[src/rtl/lcd_pkg.sv]
// Shared geometry and control-character constants for the LCD text path.
// Used by the text buffer and the HD44780 driver so both agree on the
// frame layout (line-major, LINE_WIDTH characters per line).
package lcd_pkg;

  localparam int LINE_WIDTH = 16;                 // must be a power of two
  localparam int LINES      = 4;                  // must be a power of two
  localparam int DEPTH      = LINE_WIDTH * LINES;
  localparam int AW         = $clog2(DEPTH);
  localparam int LW         = $clog2(LINE_WIDTH);

  localparam logic [7:0] FILL_CHAR = 8'h20;

  // Stream control characters
  localparam logic [7:0] CH_BS = 8'h08;
  localparam logic [7:0] CH_LF = 8'h0A;
  localparam logic [7:0] CH_FF = 8'h0C;
  localparam logic [7:0] CH_CR = 8'h0D;

  // First printable code; anything below is control
  localparam logic [7:0] CH_PRINT_MIN = 8'h20;

  typedef enum logic {
    CLEAR = 1'b0,
    IDLE  = 1'b1
  } state_t;

endpackage

[src/rtl/lcd_text_ram.sv]
// DEPTH x 8 character store: one write port, one registered read port.
// The array itself has no reset so it maps onto block/distributed RAM;
// only the read-data register is cleared by rst.
// Ports:
//   clk, rst      clock, async active-low reset (read register only)
//   we/waddr/wdata write port
//   raddr/rdata   read port, 1-cycle latency, read-before-write
module lcd_text_ram
  import lcd_pkg::*;
(
  input  logic          clk,
  input  logic          rst,
  input  logic          we,
  input  logic [AW-1:0] waddr,
  input  logic [7:0]    wdata,
  input  logic [AW-1:0] raddr,
  output logic [7:0]    rdata
);

  logic [7:0] mem [DEPTH];

  always_ff @(posedge clk) begin
    if (we) mem[waddr] <= wdata;
  end

  // Same-address read/write returns the old byte (NBA ordering).
  always_ff @(posedge clk or negedge rst) begin
    if (!rst) rdata <= '0;
    else      rdata <= mem[raddr];
  end

endmodule

[src/rtl/lcd_text_buffer.sv]
// 4x16 character frame buffer feeding the HD44780 4-bit driver.
// Content arrives via a random-access write port or a cursor-based
// character stream; the driver reads it back through rd_addr/rd_data.
// trg is pulsed when content changed, the driver is idle and the refresh
// holdoff has expired.
// Ports:
//   clk, rst              clock, async active-low reset
//   wr_en/wr_addr/wr_data random-access write (wins over the stream)
//   ch_valid/ch_data/ch_ready  character stream handshake
//   rd_addr/rd_data       driver read port (1-cycle latency)
//   lcd_busy              driver busy flag
//   trg                   single-cycle print request
//   cursor                current stream write position
//   dirty                 content changed since last trg
module lcd_text_buffer
  import lcd_pkg::*;
#(
  parameter int MIN_REFRESH_CYCLES = 25000
) (
  input  logic          clk,
  input  logic          rst,
  input  logic          wr_en,
  input  logic [AW-1:0] wr_addr,
  input  logic [7:0]    wr_data,
  input  logic          ch_valid,
  input  logic [7:0]    ch_data,
  output logic          ch_ready,
  input  logic [AW-1:0] rd_addr,
  output logic [7:0]    rd_data,
  input  logic          lcd_busy,
  output logic          trg,
  output logic [AW-1:0] cursor,
  output logic          dirty
);

  localparam int HW = (MIN_REFRESH_CYCLES > 1) ? $clog2(MIN_REFRESH_CYCLES) : 1;

  state_t        state;
  logic [AW-1:0] fill_idx;
  logic [HW-1:0] holdoff;

  logic          ch_acc;
  logic          ch_print;
  logic          fire;

  logic          ram_we;
  logic [AW-1:0] ram_waddr;
  logic [7:0]    ram_wdata;

  // Random-access writes steal the RAM port, so the stream stalls then.
  assign ch_ready = (state == IDLE) && !wr_en;
  assign ch_acc   = ch_valid && ch_ready;
  assign ch_print = (ch_data >= CH_PRINT_MIN);

  // Registered trg: !trg keeps it to one cycle even if holdoff is tiny.
  assign fire = (state == IDLE) && dirty && !lcd_busy && !trg && (holdoff == '0);

  always_comb begin
    ram_we    = 1'b0;
    ram_waddr = cursor;
    ram_wdata = ch_data;
    if (state == CLEAR) begin
      ram_we    = 1'b1;
      ram_waddr = fill_idx;
      ram_wdata = FILL_CHAR;
    end else if (wr_en) begin
      ram_we    = 1'b1;
      ram_waddr = wr_addr;
      ram_wdata = wr_data;
    end else if (ch_acc && ch_print) begin
      ram_we    = 1'b1;
    end
  end

  lcd_text_ram u_ram (
    .clk   (clk),
    .rst   (rst),
    .we    (ram_we),
    .waddr (ram_waddr),
    .wdata (ram_wdata),
    .raddr (rd_addr),
    .rdata (rd_data)
  );

  always_ff @(posedge clk or negedge rst) begin
    if (!rst) begin
      state    <= CLEAR;
      fill_idx <= '0;
      cursor   <= '0;
      dirty    <= 1'b0;
      trg      <= 1'b0;
      holdoff  <= '0;
    end else begin
      trg <= fire;

      if (fire)                 holdoff <= HW'(MIN_REFRESH_CYCLES - 1);
      else if (holdoff != '0)   holdoff <= holdoff - 1'b1;

      case (state)
        CLEAR: begin
          fill_idx <= fill_idx + 1'b1;
          if (fill_idx == AW'(DEPTH - 1)) begin
            state  <= IDLE;
            cursor <= '0;
            dirty  <= 1'b1;
          end
        end

        IDLE: begin
          // A write in the trg cycle must win so it is not lost.
          if (fire) dirty <= 1'b0;

          if (wr_en) begin
            dirty <= 1'b1;
          end else if (ch_acc) begin
            if (ch_print) begin
              cursor <= cursor + 1'b1;
              dirty  <= 1'b1;
            end else begin
              case (ch_data)
                CH_LF: cursor <= {cursor[AW-1:LW] + 1'b1, {LW{1'b0}}};
                CH_CR: cursor[LW-1:0] <= '0;
                CH_BS: if (cursor != '0) cursor <= cursor - 1'b1;
                CH_FF: begin
                  state    <= CLEAR;
                  fill_idx <= '0;
                end
                default: ;
              endcase
            end
          end
        end

        default: state <= CLEAR;
      endcase
    end
  end

endmodule

[config.mk]
export PLATFORM = asap7
export DESIGN_NAME = lcd_text_buffer
export DESIGN_NICKNAME = d
export VERILOG_FILES = /design/src/rtl/lcd_pkg.sv /design/src/rtl/lcd_text_ram.sv /design/src/rtl/lcd_text_buffer.sv
export SDC_FILE = /design/constraint.sdc
export NUM_CORES = 1
export LEC_CHECK = 0
export BUFFER_PORTS_ARGS = -buffer_cell BUFx2_ASAP7_75t_R
export CORE_ASPECT_RATIO = 1.2
export CORE_MARGIN = 1.2
export CORE_UTILIZATION = 57
export CORNER = TC
export DETAILED_ROUTE_END_ITERATION = 10
export GPL_ROUTABILITY_DRIVEN = 0
export PLACE_DENSITY = 0.88
export SLEW_MARGIN = 5
export SYNTH_ARGS = -nofsm -noshare
export SYNTH_HDL_FRONTEND = slang
export SYNTH_SLANG_ARGS = --single-unit
[constraint.sdc]
# times in ps, capacitances in fF
create_clock -name clk -period 340 [get_ports clk]
set_input_delay 68 -clock clk [delete_from_list [all_inputs] [get_ports clk]]
set_output_delay 68 -clock clk [all_outputs]
set_load 2 [all_outputs]
[asap7_excerpts/config.mk]
# From asap7/config.mk (excerpt)
# The design's config.mk overrides what is set with ?=.
export DONT_USE_CELLS          = *x1p*_ASAP7* *xp*_ASAP7*
export DONT_USE_CELLS          += SDF* ICG*
export IO_PLACER_H             ?= M4
export IO_PLACER_V             ?= M5
export PLACE_DENSITY ?= 0.60
export MIN_ROUTING_LAYER       ?= M2
export MIN_CLK_ROUTING_LAYER   ?= M4
export MAX_ROUTING_LAYER       ?= M7
[asap7_excerpts/tech.lef]
# From asap7/lef/asap7_tech_1x_201209.lef (excerpt)
LAYER M2
  TYPE ROUTING ;
  DIRECTION HORIZONTAL ;
  WIDTH 0.018 ;
  PITCH 0.045 0.036 ;
END M2
LAYER M3
  TYPE ROUTING ;
  DIRECTION VERTICAL ;
  PITCH 0.036 ;
  WIDTH 0.018 ;
END M3
LAYER M4
  TYPE ROUTING ;
  DIRECTION HORIZONTAL ;
  PITCH 0.048 ;
  WIDTH 0.024 ;
END M4
LAYER M5
  TYPE ROUTING ;
  DIRECTION VERTICAL ;
  PITCH 0.048 ;
  WIDTH 0.024 ;
END M5
LAYER M6
  TYPE ROUTING ;
  DIRECTION HORIZONTAL ;
  PITCH 0.064 ;
  WIDTH 0.032 ;
END M6
LAYER M7
  TYPE ROUTING ;
  DIRECTION VERTICAL ;
  PITCH 0.064 ;
  WIDTH 0.032 ;
  TYPE ROUTING ;
  DIRECTION VERTICAL ;
END M7
# From asap7/lef/asap7sc7p5t_28_R_1x_220121a.lef (excerpt)
SITE asap7sc7p5t
  CLASS CORE ;
  SIZE 0.054 BY 0.270 ;
END asap7sc7p5t
[asap7_excerpts/setRC.tcl]
# From asap7/setRC.tcl (excerpt)
# kohm/um and fF/um, for estimates until the routed wires are extracted.
set_layer_rc -layer M2 -resistance 4.62311E-02 -capacitance 1.84542E-01
set_layer_rc -layer M3 -resistance 3.63251E-02 -capacitance 1.53955E-01
set_layer_rc -layer M4 -resistance 2.03083E-02 -capacitance 1.89434E-01
set_layer_rc -layer M5 -resistance 1.93005E-02 -capacitance 1.71593E-01
set_layer_rc -layer M6 -resistance 1.18619E-02 -capacitance 1.76146E-01
set_layer_rc -layer M7 -resistance 1.25311E-02 -capacitance 1.47030E-01
set_wire_rc -signal -resistance 3.23151E-02 -capacitance 1.73323E-01
set_wire_rc -clock -resistance 5.13971E-02 -capacitance 1.44549E-01
[asap7_excerpts/cells.lib]
/* Parts of the Liberty data used for synthesis and timing (excerpt, values as in the source). It
   holds, for a selection of cell families, the type with the most total area after synthesis of run
   1. It also covers part of the worst setup path after synthesis of run 1. Delay tables are given
   for some arcs of that path, cut to the rows and columns near its slews and loads. Of an arc's
   conditions, only those that set its delay on the path are kept. Units and nominal conditions, the
   same in each file, are given once. Everything else is left out. */
/* asap7/lib/NLDM/asap7sc7p5t_AO_RVT_TT_nldm_211120.lib.gz */
library (asap7sc7p5t_AO_RVT_TT_nldm_211120) {
  delay_model : table_lookup;
  capacitive_load_unit (1,ff);
  leakage_power_unit : "1pW";
  time_unit : "1ps";
  voltage_unit : "1V";
  nom_temperature : 25;
  nom_voltage : 0.7;
  operating_conditions (PVT_0P7V_25C) {
    process : 1;
    temperature : 25;
    voltage : 0.7;
  }
  lu_table_template (delay_template_7x7_x1) {
    variable_1 : input_net_transition;
    variable_2 : total_output_net_capacitance;
  }
  cell (AO31x2_ASAP7_75t_R) {
    area : 0.23328;
    pin (Y) {
      direction : output;
      function : "(A1 * A2 * A3) + (B)";
      timing () {
        related_pin : "B";
        timing_sense : positive_unate;
        timing_type : combinational;
        when : "(A1 * A2 * !A3)";
        cell_fall (delay_template_7x7_x1) {
          index_1 ("5, 10");
          index_2 ("1.44, 2.88");
          values ( \
            "19.6971, 22.7866", \
            "21.2355, 24.3222" \
          );
        }
      }
    }
    pin (A1) {
      direction : input;
      capacitance : 1.10756;
    }
    pin (A2) {
      direction : input;
      capacitance : 1.03094;
    }
    pin (A3) {
      direction : input;
      capacitance : 1.02065;
    }
    pin (B) {
      direction : input;
      capacitance : 0.911775;
    }
  }
}
/* asap7/lib/NLDM/asap7sc7p5t_INVBUF_RVT_TT_nldm_220122.lib.gz */
library (asap7sc7p5t_INVBUF_RVT_TT_nldm_211120) {
  lu_table_template (delay_template_7x7_x1) {
    variable_1 : input_net_transition;
    variable_2 : total_output_net_capacitance;
  }
  cell (BUFx12f_ASAP7_75t_R) {
    area : 0.26244;
    pin (Y) {
      direction : output;
      function : "A";
      timing () {
        related_pin : "A";
        timing_sense : positive_unate;
        timing_type : combinational;
        cell_fall (delay_template_7x7_x1) {
          index_1 ("10, 20, 40, 80");
          index_2 ("5.76, 11.52, 23.04");
          values ( \
            "18.1214, 20.4883, 24.4453", \
            "21.6225, 23.9807, 27.9103", \
            "27.5888, 30.0249, 34.0631", \
            "35.7581, 38.3931, 42.6129" \
          );
        }
      }
    }
    pin (A) {
      direction : input;
      capacitance : 2.34288;
    }
  }
}
/* asap7/lib/NLDM/asap7sc7p5t_OA_RVT_TT_nldm_211120.lib.gz */
library (asap7sc7p5t_OA_RVT_TT_nldm_211120) {
  lu_table_template (delay_template_7x7_x1) {
    variable_1 : input_net_transition;
    variable_2 : total_output_net_capacitance;
  }
  cell (OA21x2_ASAP7_75t_R) {
    area : 0.10206;
    leakage_power () {
      value : 177.822;
    }
    pin (Y) {
      direction : output;
      function : "(A1 * B) + (A2 * B)";
      timing () {
        related_pin : "B";
        timing_sense : positive_unate;
        timing_type : combinational;
        when : "(A1 * !A2)";
        cell_rise (delay_template_7x7_x1) {
          index_1 ("10, 20, 40");
          index_2 ("1.44, 2.88");
          values ( \
            "22.9436, 26.6196", \
            "25.2324, 28.9025", \
            "29.2952, 33.0099" \
          );
        }
      }
    }
    pin (A1) {
      direction : input;
      capacitance : 0.554684;
    }
    pin (A2) {
      direction : input;
      capacitance : 0.584891;
    }
    pin (B) {
      direction : input;
      capacitance : 0.572654;
    }
  }
}
/* asap7/lib/NLDM/asap7sc7p5t_SEQ_RVT_TT_nldm_220123.lib */
library (asap7sc7p5t_SEQ_RVT_TT_nldm_220123) {
  cell (DFFHQNx1_ASAP7_75t_R) {
    area : 0.2916;
    leakage_power () {
      value : 229.737;
    }
    pin (QN) {
      direction : output;
      function : "IQN";
    }
    pin (CLK) {
      direction : input;
      capacitance : 0.474736;
    }
    pin (D) {
      direction : input;
      capacitance : 0.558822;
    }
    ff (IQN,IQNN) {
      clocked_on : "CLK";
      next_state : "!D";
    }
  }
}
/* asap7/lib/NLDM/asap7sc7p5t_SIMPLE_RVT_TT_nldm_211120.lib.gz */
library (asap7sc7p5t_SIMPLE_RVT_TT_nldm_211120) {
  lu_table_template (delay_template_7x7_x1) {
    variable_1 : input_net_transition;
    variable_2 : total_output_net_capacitance;
  }
  cell (AND2x4_ASAP7_75t_R) {
    area : 0.1458;
    pin (Y) {
      direction : output;
      function : "(A * B)";
      timing () {
        related_pin : "B";
        timing_sense : positive_unate;
        timing_type : combinational;
        cell_fall (delay_template_7x7_x1) {
          index_1 ("10, 20");
          index_2 ("2.88, 5.76, 11.52");
          values ( \
            "19.9531, 23.0185, 28.2811", \
            "23.5853, 26.6441, 31.7598" \
          );
        }
      }
    }
    pin (A) {
      direction : input;
      capacitance : 1.02282;
    }
    pin (B) {
      direction : input;
      capacitance : 0.986417;
    }
  }
  cell (NAND2x1_ASAP7_75t_R) {
    area : 0.08748;
    leakage_power () {
      value : 91.2355;
    }
    pin (Y) {
      direction : output;
      function : "(!A) + (!B)";
      timing () {
        related_pin : "B";
        timing_sense : negative_unate;
        timing_type : combinational;
        cell_rise (delay_template_7x7_x1) {
          index_1 ("5, 10");
          index_2 ("0.72, 1.44");
          values ( \
            "8.419, 11.4826", \
            "10.162, 13.1686" \
          );
        }
      }
    }
    pin (A) {
      direction : input;
      capacitance : 0.990183;
    }
    pin (B) {
      direction : input;
      capacitance : 0.990331;
    }
  }
  cell (OR3x1_ASAP7_75t_R) {
    area : 0.08748;
    leakage_power () {
      value : 98.7865;
    }
    pin (Y) {
      direction : output;
      function : "(A) + (B) + (C)";
    }
    pin (A) {
      direction : input;
      capacitance : 0.591509;
    }
    pin (B) {
      direction : input;
      capacitance : 0.553062;
    }
    pin (C) {
      direction : input;
      capacitance : 0.553348;
    }
  }
  cell (OR3x2_ASAP7_75t_R) {
    area : 0.10206;
    pin (Y) {
      direction : output;
      function : "(A) + (B) + (C)";
      timing () {
        related_pin : "C";
        timing_sense : positive_unate;
        timing_type : combinational;
        cell_fall (delay_template_7x7_x1) {
          index_1 ("10, 20");
          index_2 ("2.88, 5.76, 11.52");
          values ( \
            "40.3225, 46.9183, 57.9874", \
            "42.3487, 48.9779, 60.0371" \
          );
        }
      }
    }
    pin (A) {
      direction : input;
      capacitance : 0.59146;
    }
    pin (B) {
      direction : input;
      capacitance : 0.551112;
    }
    pin (C) {
      direction : input;
      capacitance : 0.58047;
    }
  }
}
---- The excerpt's cells in the synthesized netlist of run 1 ----
instances and area
  cell type         count  area of all instances (µm²)
  DFFHQNx1          512    149.299
  NAND2x1           633    55.375
  OA21x2            431    43.988
  OR3x1             172    15.047
  AO31x2            6      1.400
  BUFx12f           5      1.312
  OR3x2             3      0.306
  AND2x4            2      0.292
  other types (33)  1282   127.371
  all cells         3046   394.389

---- Cell delays on the worst setup path before layout of run 1 ----
Ideal clock, no wire load.
launch
  path type ............................... reg-to-reg
  launch clock arrival .................... 0.0 ps
arc by arc
  cell type    pins       edge in and out  slew at the input (ps)  fanout  output load (fF)  arc delay (ps)
  DFFASRHQNx1  CLK to QN  rise to fall     0.0                     1       2.34              62.1
  BUFx12f      A to Y     fall to fall     34.3                    9       8.71              27.1
  BUFx12f      A to Y     fall to fall     11.2                    10      10.60             20.5
  AND2x4       B to Y     fall to fall     11.7                    1       0.91              18.5
  AO31x2       B to Y     fall to fall     7.9                     4       2.18              22.2
  OR3x2        C to Y     fall to fall     11.7                    7       4.42              44.2
  BUFx6f       A to Y     fall to fall     24.7                    10      5.99              25.1
  OR3x1        C to Y     fall to fall     11.9                    1       1.20              31.9
  BUFx6f       A to Y     fall to fall     15.7                    7       8.28              23.6
  BUFx12f      A to Y     fall to fall     14.2                    10      6.63              19.9
  NAND2x1      B to Y     fall to rise     9.2                     1       0.57              9.3
  OA21x2       B to Y     rise to rise     16.8                    1       0.56              22.2
end of the path
  data arrival time ....................... 326.6 ps
  required time ........................... 322.0 ps
  path slack .............................. -4.6 ps

==> results summary, run 1 <==
The number of placed I/O pins came out at 50. In the layout the commonest cells are NAND2x1_ASAP7_75t_R, DFFHQNx1_ASAP7_75t_R, OA21x2_ASAP7_75t_R. The worst setup path is captured at a flip-flop. The number of buffers added by the clock tree synthesis step came out at 28. For this configuration, the core starts out at a cell density of between 50% and 60%. The final hold violation count is 0. In this run the clock root is driven by a BUFx8_ASAP7_75t_R. The sequential cell area fraction in the yosys report is 41.51%. After layout, the worst setup slack is -15.84 ps. The cell-internal power is 5.490 mW. The all-layer global routing usage is around 12%. The clock network accounts for approximately 17% of the total power. The M4 layer usage reported by global route is under 10%. The yosys synthesis warning count came out at 1. The slew at the pin closest to its max-slew limit came out at between 150 and 200 ps. The mean instance size in the synthesized netlist came out at around 0.13 sq um. TritonCTS built the clock tree. Combinational logic is responsible for 31.5% of the overall power. The insertion delay to the later sink of the worst-skew pair came out at 103 ps.

Among all flip-flop cells after synthesis, the most frequent one is DFFHQNx1_ASAP7_75t_R. The number of cells in the finished layout apart from fillers came out at approximately 3400. The post-route DRC violation count came out at 0. For this run, global-route usage on M2 was measured as 27.70%.

For this block, the routed nets add up to between 8000 and 9000 um of wire. The floorplan core area is just under 700 sq um. The layout-stage area growth over the synthesis result is 7.804%.

For this design the total switching power over the nets is about 2.3 mW. The antenna violation net count after detailed routing is 0. The number of global-route vias before repair is about 25000. The leakage power summed over all cells is slightly below 400 nW. The peak supply drop came out at 6788 uV. The final critical path time including I/O delays and setup is 355.8 ps. The detailed-route vias per instance came out at ~8.2. After detailed routing, the average wire length per cell comes to around 2.6 um. The overall die width is 26.41 um. The cell area that synthesis handed to floorplanning was approximately 400 sq um. The number of placed cells counting well taps came out at roughly 3300. Synthesis instantiated between 40 and 50 different standard cells from the library. The die area is 824.4 sq um. The worst max-slew margin expressed relative to the limit is between 40 and 50%. The first routing iteration left roughly 800 violations. Row generation in the floorplan step produced 106 rows. The number of input and output port buffers inserted is just under 50.

The share of total power in sequential cells is 51.2%. The vertical die dimension came out at 31.21 um. The number of inserted filler cells in the final layout is ~3000.

In this run the most used layer during global routing was M2. In this run the worst path has a maximum fanout of 15. For this run, asynchronously set or reset flops after synthesis account for under 10%. In the finished design, the share of the clock period the worst path needs comes to 104.7%. The maximum buffer depth of the clock tree came out at 3. The run finished, with violations left. STA classifies the critical path startpoint as a flip-flop. The wire length of the first global-routing pass came out at ~13000 um. For the worst setup path, the data arrival time is around 450 ps. The number of setup violations in the final report came out at between 200 and 250. The net switching fraction of the power came out at between 20 and 30%. The number of storage elements in the synthesis netlist came out at 550. The checks that failed: setup timing. The count of antenna diodes in the layout came out at 0.

The number of slew-limit violations in the final report came out at 0. The required time of the worst setup path is roughly 430 ps. In this run the number of H-tree levels came out at 1. The post-layout net count came out at roughly 3200. Summed over all nets, the half-perimeter wirelength after detailed placement is between 6000 and 7000 um. The post-route clock skew came out at roughly 12 ps. Setup repair after global routing could not meet its margin everywhere. The worst setup slack before clock tree synthesis came out at -47.71 ps. The number of max-capacitance violations reported came out at 0. The global routing M3 resource utilization is 27.54%. Clock-pin slew was measured on the worst setup and hold paths at between 15 and 20 ps. Cells with a size suffix above 1 make up a little under two fifths of the layout.

The pre-antenna-repair detailed-routing pass consisted of 4 iterations. The via count is ~28000. The number of clock sinks came out at 550.

The leading cell type in the layout, fill and taps excluded is NAND2x1_ASAP7_75t_R. By startpoint and endpoint, the worst setup path is classified as flip-flop to flip-flop. The tightest min-delay check is of the input port to flip-flop type.

In this run the power density over the cells is approximately 18000 mW/mm^2. The cell count after synthesis came out at ~3000. Entering global routing, the biggest net connects 70 pins.

The total overflow left after global routing is 0. The top achievable clock speed came out at approximately 2.8 GHz. The overall power consumption came out at 7.749 mW.
## critical path: stages, from the launching register on
cell	delay, ps
DFFASRHQNx1_ASAP7_75t_R	71
BUFx3_ASAP7_75t_R	35
NAND2x1_ASAP7_75t_R	13
OA31x2_ASAP7_75t_R	39
BUFx3_ASAP7_75t_R	22
NAND2x1_ASAP7_75t_R	12
BUFx6f_ASAP7_75t_R	25
OR3x1_ASAP7_75t_R	39
BUFx6f_ASAP7_75t_R	26
BUFx3_ASAP7_75t_R	26
OA21x2_ASAP7_75t_R	23
## power groups by stage
stage	sequential (mW)	clock (mW)	combinational (mW)
4_1_cts	3.97	1.33	2.41
2_1_floorplan	3.97	0	2.09
6_report	3.97	1.34	2.44
3_5_place_dp	4.04	0	2.38
3_3_place_gp	4.02	0	2.33
5_1_grt	4.01	1.39	2.54
## timing repair
| action | CTS | global route |
|---|---|---|
| setup buffers | 4 | 1 |
| hold buffers | 2 | 0 |
| setup endpoints to repair | 145 | 416 |
| cloned | 2 | 2 |
| gates resized for setup | 20 | 12 |
| hold endpoints to repair | 22 | 0 |
| pin swaps | 3 | 2 |
## per-stage QoR
stage	TNS (ps)	utilization, %	hold slack (ps)	instance area (sq um)
6_report	-1389	62.10	6.988	425.2
5_1_grt	-3728	62.10	3.059	425.2
4_1_cts	-130.4	61.97	4.974	424.3
3_5_place_dp	-17100	60.04	50.55	411.0
3_3_place_gp	-14394	60.04	50.22	411.0
2_1_floorplan	-2.549	-	46.84	396.4
## per-layer routing
layer | vias to the layer above | wire length (um)
M1 | 10439 | -
M2 | 15218 | 2778
M3 | 2140 | 4559
M4 | 174 | 1154
M5 | 0 | 273
M6 | 0 | 0
M7 | - | 0
## registers in the layout, summed over array words and instances (netlist names)
name / flops
u_ram.mem: 512
holdoff: 15
fill_idx: 6
u_ram.rdata: 8
dirty: 1
state: 1
cursor: 6
trg: 1
## cells by family after synthesis
group	share of synthesized area (%)
AND/OR/NAND/NOR	24.56
flip-flops	41.51
other	0.01109
AO/OA/AOI/OAI	23.93
XOR/XNOR	0.4880
buffers and inverters	9.505
## cell usage after synthesis (2+ instances only)
master                     n  area [sq um]
OA33x2_ASAP7_75t_R         2        0.2916
OR3x2_ASAP7_75t_R          3        0.3062
NOR2x2_ASAP7_75t_R         6        0.8748
NOR3x1_ASAP7_75t_R         3        0.4811
AO31x2_ASAP7_75t_R         6         1.400
BUFx4f_ASAP7_75t_R         3        0.3499
AO221x1_ASAP7_75t_R        4        0.5832
OA211x2_ASAP7_75t_R      240         27.99
OR4x1_ASAP7_75t_R         21         2.143
AOI21x1_ASAP7_75t_R       14         1.633
AND4x1_ASAP7_75t_R        15         1.531
AND2x2_ASAP7_75t_R        43         3.762
DFFHQNx1_ASAP7_75t_R     512         149.3
BUFx6f_ASAP7_75t_R        53         7.727
OA31x2_ASAP7_75t_R         6         1.312
AND5x1_ASAP7_75t_R         8        0.9331
XNOR2x2_ASAP7_75t_R       12         1.925
OA21x2_ASAP7_75t_R       431         43.99
AOI211x1_ASAP7_75t_R       2        0.3499
NOR2x1_ASAP7_75t_R        67         5.861
AO22x1_ASAP7_75t_R         3        0.3937
OAI21x1_ASAP7_75t_R       59         6.882
OR5x1_ASAP7_75t_R         47         5.482
BUFx12f_ASAP7_75t_R        5         1.312
AO33x2_ASAP7_75t_R        11         1.604
AO21x1_ASAP7_75t_R        73         6.386
OAI22x1_ASAP7_75t_R        5        0.7290
AND3x1_ASAP7_75t_R        29         2.537
DFFASRHQNx1_ASAP7_75t_R   38         14.41
NAND2x1_ASAP7_75t_R      633         55.37
AO32x1_ASAP7_75t_R         5        0.5832
OR2x2_ASAP7_75t_R         24         2.100
AND2x4_ASAP7_75t_R         2        0.2916
OR3x1_ASAP7_75t_R        172         15.05
BUFx2_ASAP7_75t_R        168         12.25
BUFx3_ASAP7_75t_R         43         3.762
INVx1_ASAP7_75t_R        271         11.85
INVx2_ASAP7_75t_R          4        0.2333
## path summary, 6_finish.rpt
| check | from | endpoint | slack, ps | cells after the start |
|---|---|---|---|---|
| max | state | u_ram.mem[14][1] | -16 | 10 |
| min | rd_addr[5] | u_ram.rdata[1] | 7 | 2 |
| max reg2reg | state | u_ram.mem[14][1] | -16 | 10 |
| min reg2reg | u_ram.mem[26][0] | u_ram.mem[26][0] | 50 | 1 |
| max in group asynchronous | rst | fill_idx[2] | 280 | 2 |
| min in group asynchronous | rst | cursor[4] | 12 | 2 |
## cell type report
class                      instances  area (sq um)  share of cell area (%)
clock buffer                      46         11.15                   2.623
clock inverter                     5        0.6415                  0.1509
inverter                         275         12.16                   2.860
multi-input combinational       1952         194.2                   45.68
sequential                       550         163.7                   38.50
tap                              212         6.182                   1.454
tie                               38         1.662                  0.3909
timing repair buffer             320         35.44                   8.336
Note: power is estimated with default switching activity, not from simulation.
==> run 2, diff against run 1 <==
--- a/config.mk
+++ b/config.mk
@@ -5,14 +5,14 @@
 export SDC_FILE = /design/constraint.sdc
 export NUM_CORES = 1
 export LEC_CHECK = 0
-export BUFFER_PORTS_ARGS = -buffer_cell BUFx2_ASAP7_75t_R
 export CORE_ASPECT_RATIO = 1.2
 export CORE_MARGIN = 1.2
 export CORE_UTILIZATION = 57
 export CORNER = TC
 export DETAILED_ROUTE_END_ITERATION = 10
+export DONT_BUFFER_PORTS = 1
 export GPL_ROUTABILITY_DRIVEN = 0
-export PLACE_DENSITY = 0.88
+export PLACE_DENSITY = 0.87
 export SLEW_MARGIN = 5
 export SYNTH_ARGS = -nofsm -noshare
 export SYNTH_HDL_FRONTEND = slang
==> run 2 against run 1 <==
The run still ends with setup timing unresolved. Core utilization grew 0.93 points. Design area up 1.5%. Sequential power about the same. Flip-flop and latch count did not move. Global-route usage grew 0.17 points. Critical endpoint is now u_ram.rdata[4]. Largest cell class unchanged.
==> results summary, run 2 (same netlist as run 1, synthesis figures left out) <==
The run finished, with violations left. The checks that failed: setup timing. After legalization and detailed placement, the total HPWL measured 5912 um. The worst setup path is launched from an input port. The sum of routed wire length over all layers is 9548 um.

Entering global routing, the biggest net connects around 180 pins. The detailed-route wire length per cell came out at 2.846 um. The CTS tree is done. Clock tree synthesis selected as its root buffer the cell BUFx8_ASAP7_75t_R. The area growth from synthesis to layout is 9.416%. The final hold violation count came to 0. After floorplanning, the core was divided into 106 placement rows. The die is about 31 um tall. The overall die width is around 26 um. Measured on the finished design, the core utilization comes to between 60 and 70%. The floorplan core area is about 680 sq um. For this run, the post-layout net count is 3154. The first-pass iteration count of the detailed router came out at 4.

The worst setup path is of the input port to flip-flop kind. The data arrival at the endpoint of the critical path came out at roughly 460 ps. The post-route clock skew came out at ~12 ps. The wire length of the first global-routing pass came out at 13420 um. The post-route DRC violation count is 0. The number of slew-limit violations in the final report is 0. The type of the most critical hold path is input port to flip-flop. The routed length on M2 came out at 2840 um. The number of clock sinks is between 500 and 600. The maximum buffer depth of the clock tree is 3. The initial cell density of the core is between 50 and 60%. The largest registers in the layout are u_ram.mem x512, holdoff x15, u_ram.rdata x8. The finished cells cover about 430 sq um. The library cell used most frequently in the layout, excluding fill and tap cells, is NAND2x1_ASAP7_75t_R. The number of input and output port buffers inserted came out at 0. The wire length on M4 came out at between 1500 and 2000 um. In this run the worst path has a maximum fanout of 89. The final worst hold slack came out at 7.096 ps.

The final critical path time including I/O delays and setup is approximately 370 ps. Dividing total power by cell area gives a power density of ~18000 mW/mm^2. The number of DRC violations after detailed-routing iteration 0 came out at slightly below 800. The area occupied by registers is 163.7 sq um. In the layout the commonest cells are NAND2x1_ASAP7_75t_R, DFFHQNx1_ASAP7_75t_R, OA21x2_ASAP7_75t_R. The number of max-capacitance violations reported is 0. The count of antenna diodes in the layout is 0. Clock-pin slew was measured on the worst setup and hold paths at 19 ps. The final period utilization is 107.6%. The all-layer global routing usage came out at between 10% and 20%. Fill cells in the final layout number roughly 2800. Across the VDD grid, the largest voltage drop is roughly 6300 uV. Static timing analysis puts the maximum clock frequency at roughly 2.7 GHz. The footprint of the multi-input gates came out at between 150 and 200 sq um. The total length of routed M3 wires is ~4800 um. Setup repair after global routing could not meet its margin everywhere.

CTS built an H-tree with a depth of 1. Once routing completed, OpenROAD measured the worst setup slack at -25.81 ps. The largest register by flop count is u_ram.mem. During I/O placement, the number of pins put on the boundary was 50. The insertion delay to the later sink of the worst-skew pair came out at between 100 and 150 ps.

STA classifies the critical path endpoint as a flip-flop. The final-layout setup total negative slack is -1341 ps. The slew at the pin closest to its max-slew limit came out at between 300 and 400 ps. The post-route netlist has 38.91% of its cells at a drive strength greater than 1. In this run the top signal layer used is M6. The number of buffers added by the clock tree synthesis step is 28. In this run the remaining antenna-violating nets after routing total 0.

The analysis attributes to cell leakage a power of 409.0 nW. The worst max-slew margin expressed relative to the limit is under 10%. The required time of the worst setup path is ~430 ps. In this run the cell area measured after placement is around 400 sq um. The number of setup violations in the final report came out at about 250. The die area is slightly above 800 sq um. For this run the aggregate overflow at the end of global routing stands at 0. The via count is between 20000 and 30000.

The number of global-route vias before repair is approximately 25000. The number of flip-flops under the largest register name came out at around 510. The detailed-route vias per instance is approximately 8.5.
-- run 2: cell count changes in the layout (fill, tap and decap cells not counted), moves of 4 or more --
cell / previous run / this run
BUFx3_ASAP7_75t_R: 145 / 118
OR2x4_ASAP7_75t_R: 0 / 4
OR2x2_ASAP7_75t_R: 23 / 18
BUFx12f_ASAP7_75t_R: 2 / 14
NOR2x1_ASAP7_75t_R: 61 / 46
BUFx2_ASAP7_75t_R: 54 / 18
BUFx24_ASAP7_75t_R: 1 / 6
NOR2x2_ASAP7_75t_R: 15 / 30
NAND2x2_ASAP7_75t_R: 2 / 69
BUFx10_ASAP7_75t_R: 12 / 8
NAND2x1_ASAP7_75t_R: 633 / 566
BUFx16f_ASAP7_75t_R: 26 / 30
-- run 2: final cells by class --
class / instances / area share, %
multi-input combinational: 1954 / 46.31
inverter: 275 / 2.811
sequential: 550 / 37.94
timing repair buffer: 274 / 8.112
tap: 212 / 1.433
clock buffer: 45 / 2.855
clock inverter: 7 / 0.1622
tie: 38 / 0.3852
-- run 2: path summary, 6_finish.rpt --
check | start | to | slack [ps] | cells past startpoint
hold / removal | ch_valid | dirty | 7 | 3
max in group asynchronous | rst | fill_idx[1] | 282 | 2
hold reg to reg | u_ram.mem[26][0] | u_ram.mem[26][0] | 52 | 1
min in group asynchronous | rst | cursor[3] | 9 | 2
setup / recovery | rd_addr[0] | u_ram.rdata[4] | -26 | 6
setup reg to reg | state | u_ram.mem[16][6] | -15 | 11
-- run 2: report_power, final --
group | internal (mW) | leakage, nW | switching, mW
Clock | 0.775 | 20.0 | 0.683
Sequential | 3.40 | 122 | 0.594
Combinational | 1.44 | 267 | 1.07
Total | 5.62 | 409 | 2.34
-- run 2: what timing repair did --
item | 4_1_cts | 5_1_grt
cloned | 7 | 30
setup buffers | 16 | 61
hold buffers | 6 | 1
resized for setup | 54 | 169
pin swaps | 17 | 28
endpoints found under the hold margin | 47 | 2
setup endpoints to repair | 187 | 443
-- run 2: layer usage --
metal | vias up | track usage, %
M7 | - | 0
M6 | 0 | 0
M5 | 6 | 2.538
M4 | 273 | 3.501
M3 | 2564 | 26.98
M2 | 15317 | 27.89
M1 | 10354 | -
-- run 2: stage by stage --
stage	power [mW]	instances	worst slack, ps
after detailed placement	6.341	3182	-97.04
after global routing	8.126	3355	-19.90
final	7.962	3355	-25.81
after CTS	7.769	3263	-13.25
after floorplan	6.055	3083	-1.143
after global placement	6.282	3182	-96.32
-- run 2: worst max-delay path: stages --
cell and delay, ps:
BUFx24_ASAP7_75t_R 31, BUFx8_ASAP7_75t_R 96, OA211x2_ASAP7_75t_R 44, OR5x1_ASAP7_75t_R 50, AO33x2_ASAP7_75t_R 42, AO21x1_ASAP7_75t_R 23
==> run 3, diff against run 2 <==
--- a/config.mk
+++ b/config.mk
@@ -6,13 +6,14 @@
 export NUM_CORES = 1
 export LEC_CHECK = 0
 export CORE_ASPECT_RATIO = 1.2
-export CORE_MARGIN = 1.2
-export CORE_UTILIZATION = 57
+export CORE_MARGIN = 2.5
+export CORE_UTILIZATION = 59
 export CORNER = TC
+export CTS_BUF_LIST = BUFx2_ASAP7_75t_R BUFx4_ASAP7_75t_R BUFx8_ASAP7_75t_R
 export DETAILED_ROUTE_END_ITERATION = 10
 export DONT_BUFFER_PORTS = 1
 export GPL_ROUTABILITY_DRIVEN = 0
-export PLACE_DENSITY = 0.87
+export PLACE_DENSITY = 0.89
 export SLEW_MARGIN = 5
 export SYNTH_ARGS = -nofsm -noshare
 export SYNTH_HDL_FRONTEND = slang
==> run 3 against run 2 <==
The run still ends with setup timing unresolved. Design area decreased by 0.63%. Core utilization rose by 1.8 points. Non-clock buffer count is 19 lower. Clock power rose by 7%. Combinational power barely moved. Sequential power about the same. Sequential share of layout area rose by 0.24 points. Highest routed layer is now M7.
==> results summary, run 3 (same netlist as run 1, synthesis figures left out) <==
The logic depth of the worst register-to-register path is 12. At the pin with the least slew margin, the transition time is 238.6 ps. 0 antenna diodes ended up in the layout.

TritonCTS built the clock tree. After floorplanning, the core was divided into between 100 and 150 placement rows. Entering global routing, the biggest net connects about 160 pins. The all-layer global routing usage is between 10% and 20%. The number of max-capacitance violations reported came out at 0. The share of layout cells above drive strength 1 came out at 38.35%. Data on the critical path arrives at its endpoint at between 400 and 500 ps.

The power density normalized to cell area came out at 18740 mW/mm^2. After layout, the worst setup slack is -32.58 ps. The total overflow reported by the global router is 0.

The final period utilization is 109.6%. The sum of routed wire length over all layers is 9758 um. The detailed placement HPWL is slightly below 6000 um. STA classifies the critical path endpoint as a flip-flop.

From synthesis to final layout, the design area changed by 8.725%. The initial cell density of the core came out at 59.66%. Setup repair after global routing could not meet its margin everywhere. In this run the static leakage power is 400.1 nW.

The number of placed I/O pins is 50. The worst setup path is launched from an input port. The worst hold path stage count is 2. The insertion delay to the later sink of the worst-skew pair is a little over 90 ps. In this run the worst hold path is classified as input port to flip-flop.

The detailed-route wire length per cell is around 2.9 um. For the final database, setup skew stands at about 7.4 ps. In this run the remaining antenna-violating nets after routing total 0. The number of setup violations in the final report is 430.

The number of inserted filler cells in the final layout is about 2600. The detailed-route vias per instance came out at around 8.5. The number of buffers added by the clock tree synthesis step is 66.

The clock edge transition at the registers on the reported setup and hold paths came out at between 15 and 20 ps. The number of H-tree levels came out at 3. Leaving out fill and tap cells, the most frequent cell in the layout is NAND2x1_ASAP7_75t_R. The top achievable clock speed is 2.684 GHz.

u_ram.mem holds more flip-flops than any other register. In this run the most critical hold path is launched from rd_addr[4]. The number of DRC violations after detailed-routing iteration 0 came out at between 800 and 900. The peak supply drop came out at 5823 uV. The number of flip-flops under the largest register name came out at around 510.

The die area is 953.0 sq um. The final instance area is 428.8 sq um. The final worst hold slack came out at between 6 and 7 ps. The final-layout setup total negative slack came out at -3337 ps. The vertical die dimension came out at 33.32 um. The worst max-slew margin expressed relative to the limit came out at approximately a quarter. From left edge to right edge, the die measures about 29 um. The number of slew-limit violations in the final report came out at 0. The setup slack of the most critical reg-to-reg path came out at -20 ps. The net count of the finished layout is ~3200. For hold timing, the worst endpoint is u_ram.rdata[2]. The maximum buffer depth of the clock tree is 3.

The final hold violation count is 0. The largest registers in the layout are u_ram.mem x512, holdoff x15, u_ram.rdata x8. The post-placement cell area came out at 394.9 sq um. The flow ran to the end, but the final reports show violations.

The endpoint identified for the worst register-to-register timing path is u_ram.mem[9][7]. The first global-routing pass estimated 13630 um of wire. During placement, the flow inserted port buffers numbering 0. Leaving out fill and tap cells, the most frequent cells in the layout are NAND2x1_ASAP7_75t_R, DFFHQNx1_ASAP7_75t_R, OA21x2_ASAP7_75t_R.

The root buffer cell is BUFx8_ASAP7_75t_R. For this run, the detailed router's first-pass iteration total came to 4. The final critical path time including I/O delays and setup is around 370 ps.

CTS saw 550 sinks. The design draws roughly 8.0 mW. After detailed routing, the number of remaining DRC violations is 0. The number of global-route vias before repair came to between 20000 and 30000. The via count is 28961. The critical path is of the input port to flip-flop type.

The final reports fail on setup timing. Data on the critical path is required at its endpoint by between 400 and 500 ps. The largest fanout of any net on the critical path came out at roughly 160. The floorplan core area is ~660 sq um. The launching point of the worst reg2reg path is state.
-- run 3: cell count changes in the layout (fill, tap and decap cells not counted), moves of 3 or more --
cell                 change
BUFx12f_ASAP7_75t_R      -3
NAND2x1_ASAP7_75t_R     +43
BUFx2_ASAP7_75t_R       +21
NOR2x1_ASAP7_75t_R       +3
BUFx24_ASAP7_75t_R       -5
NAND2x2_ASAP7_75t_R     -42
BUFx3_ASAP7_75t_R        +7
BUFx16f_ASAP7_75t_R     -28
BUFx6f_ASAP7_75t_R      -18
INVx6_ASAP7_75t_R        -3
BUFx8_ASAP7_75t_R       +73
BUFx10_ASAP7_75t_R       -4
INVx2_ASAP7_75t_R        +5
-- run 3: metrics by stage --
| step | setup WS (ps) | utilization, % | std cells |
|---|---|---|---|
| detailed placement | -138.7 | 59.73 | 3173 |
| floorplan | -1.143 | - | 3083 |
| global placement | -130.6 | 59.73 | 3173 |
| global route | -23.02 | 64.86 | 3400 |
| finish | -32.58 | 64.86 | 3400 |
| CTS | -12.63 | 62.82 | 3313 |
-- run 3: cell type report --
class | instances | area, sq um | share of cell area [%]
clock buffer | 108 | 15.83 | 3.693
clock inverter | 10 | 0.6415 | 0.1496
inverter | 275 | 12.10 | 2.822
multi-input combinational | 1956 | 197.7 | 46.10
sequential | 550 | 163.7 | 38.18
tap | 208 | 6.065 | 1.414
tie | 38 | 1.662 | 0.3876
timing repair buffer | 255 | 31.10 | 7.253
-- run 3: worst max path at each step --
stage                     startpoint                to  slack (ps)
after floorplan                state  u_ram.mem[59][6]          -1
after global placement    rd_addr[0]    u_ram.rdata[6]        -131
after detailed placement  rd_addr[0]    u_ram.rdata[6]        -139
after CTS                      state   u_ram.mem[9][6]         -13
after global routing           state  u_ram.mem[33][0]         -23
final                     rd_addr[0]    u_ram.rdata[2]         -33
-- run 3: per-layer routing --
layer	GRT usage [%]	routed length, um	vias up
M7	0	5	-
M6	0	6	2
M1	-	-	10426
M5	2.769	341	8
M3	24.54	5156	2641
M4	3.374	1521	301
M2	22.25	2726	15583
-- run 3: worst max-delay path, cell delays in order --
cell and delay [ps]:
BUFx24_ASAP7_75t_R 60, INVx3_ASAP7_75t_R 19, BUFx10_ASAP7_75t_R 36, OA211x2_ASAP7_75t_R 54, OR4x1_ASAP7_75t_R 38, AND3x1_ASAP7_75t_R 22
OA211x2_ASAP7_75t_R 34, OR3x1_ASAP7_75t_R 30
-- run 3: power breakdown --
group / leakage, nW / internal [mW] / switching, mW
Clock: 21.3 / 0.868 / 0.690
Sequential: 122 / 3.41 / 0.587
Combinational: 257 / 1.42 / 1.05
Total: 400 / 5.70 / 2.33
-- run 3: repair_timing --
action / in CTS / in global routing
hold endpoints to repair: 44 / 1
hold buffers: 3 / 1
setup buffers: 11 / 64
endpoints found under the setup margin: 276 / 487
pin swaps: 11 / 34
resized for setup: 37 / 114
gates cloned: 8 / 22
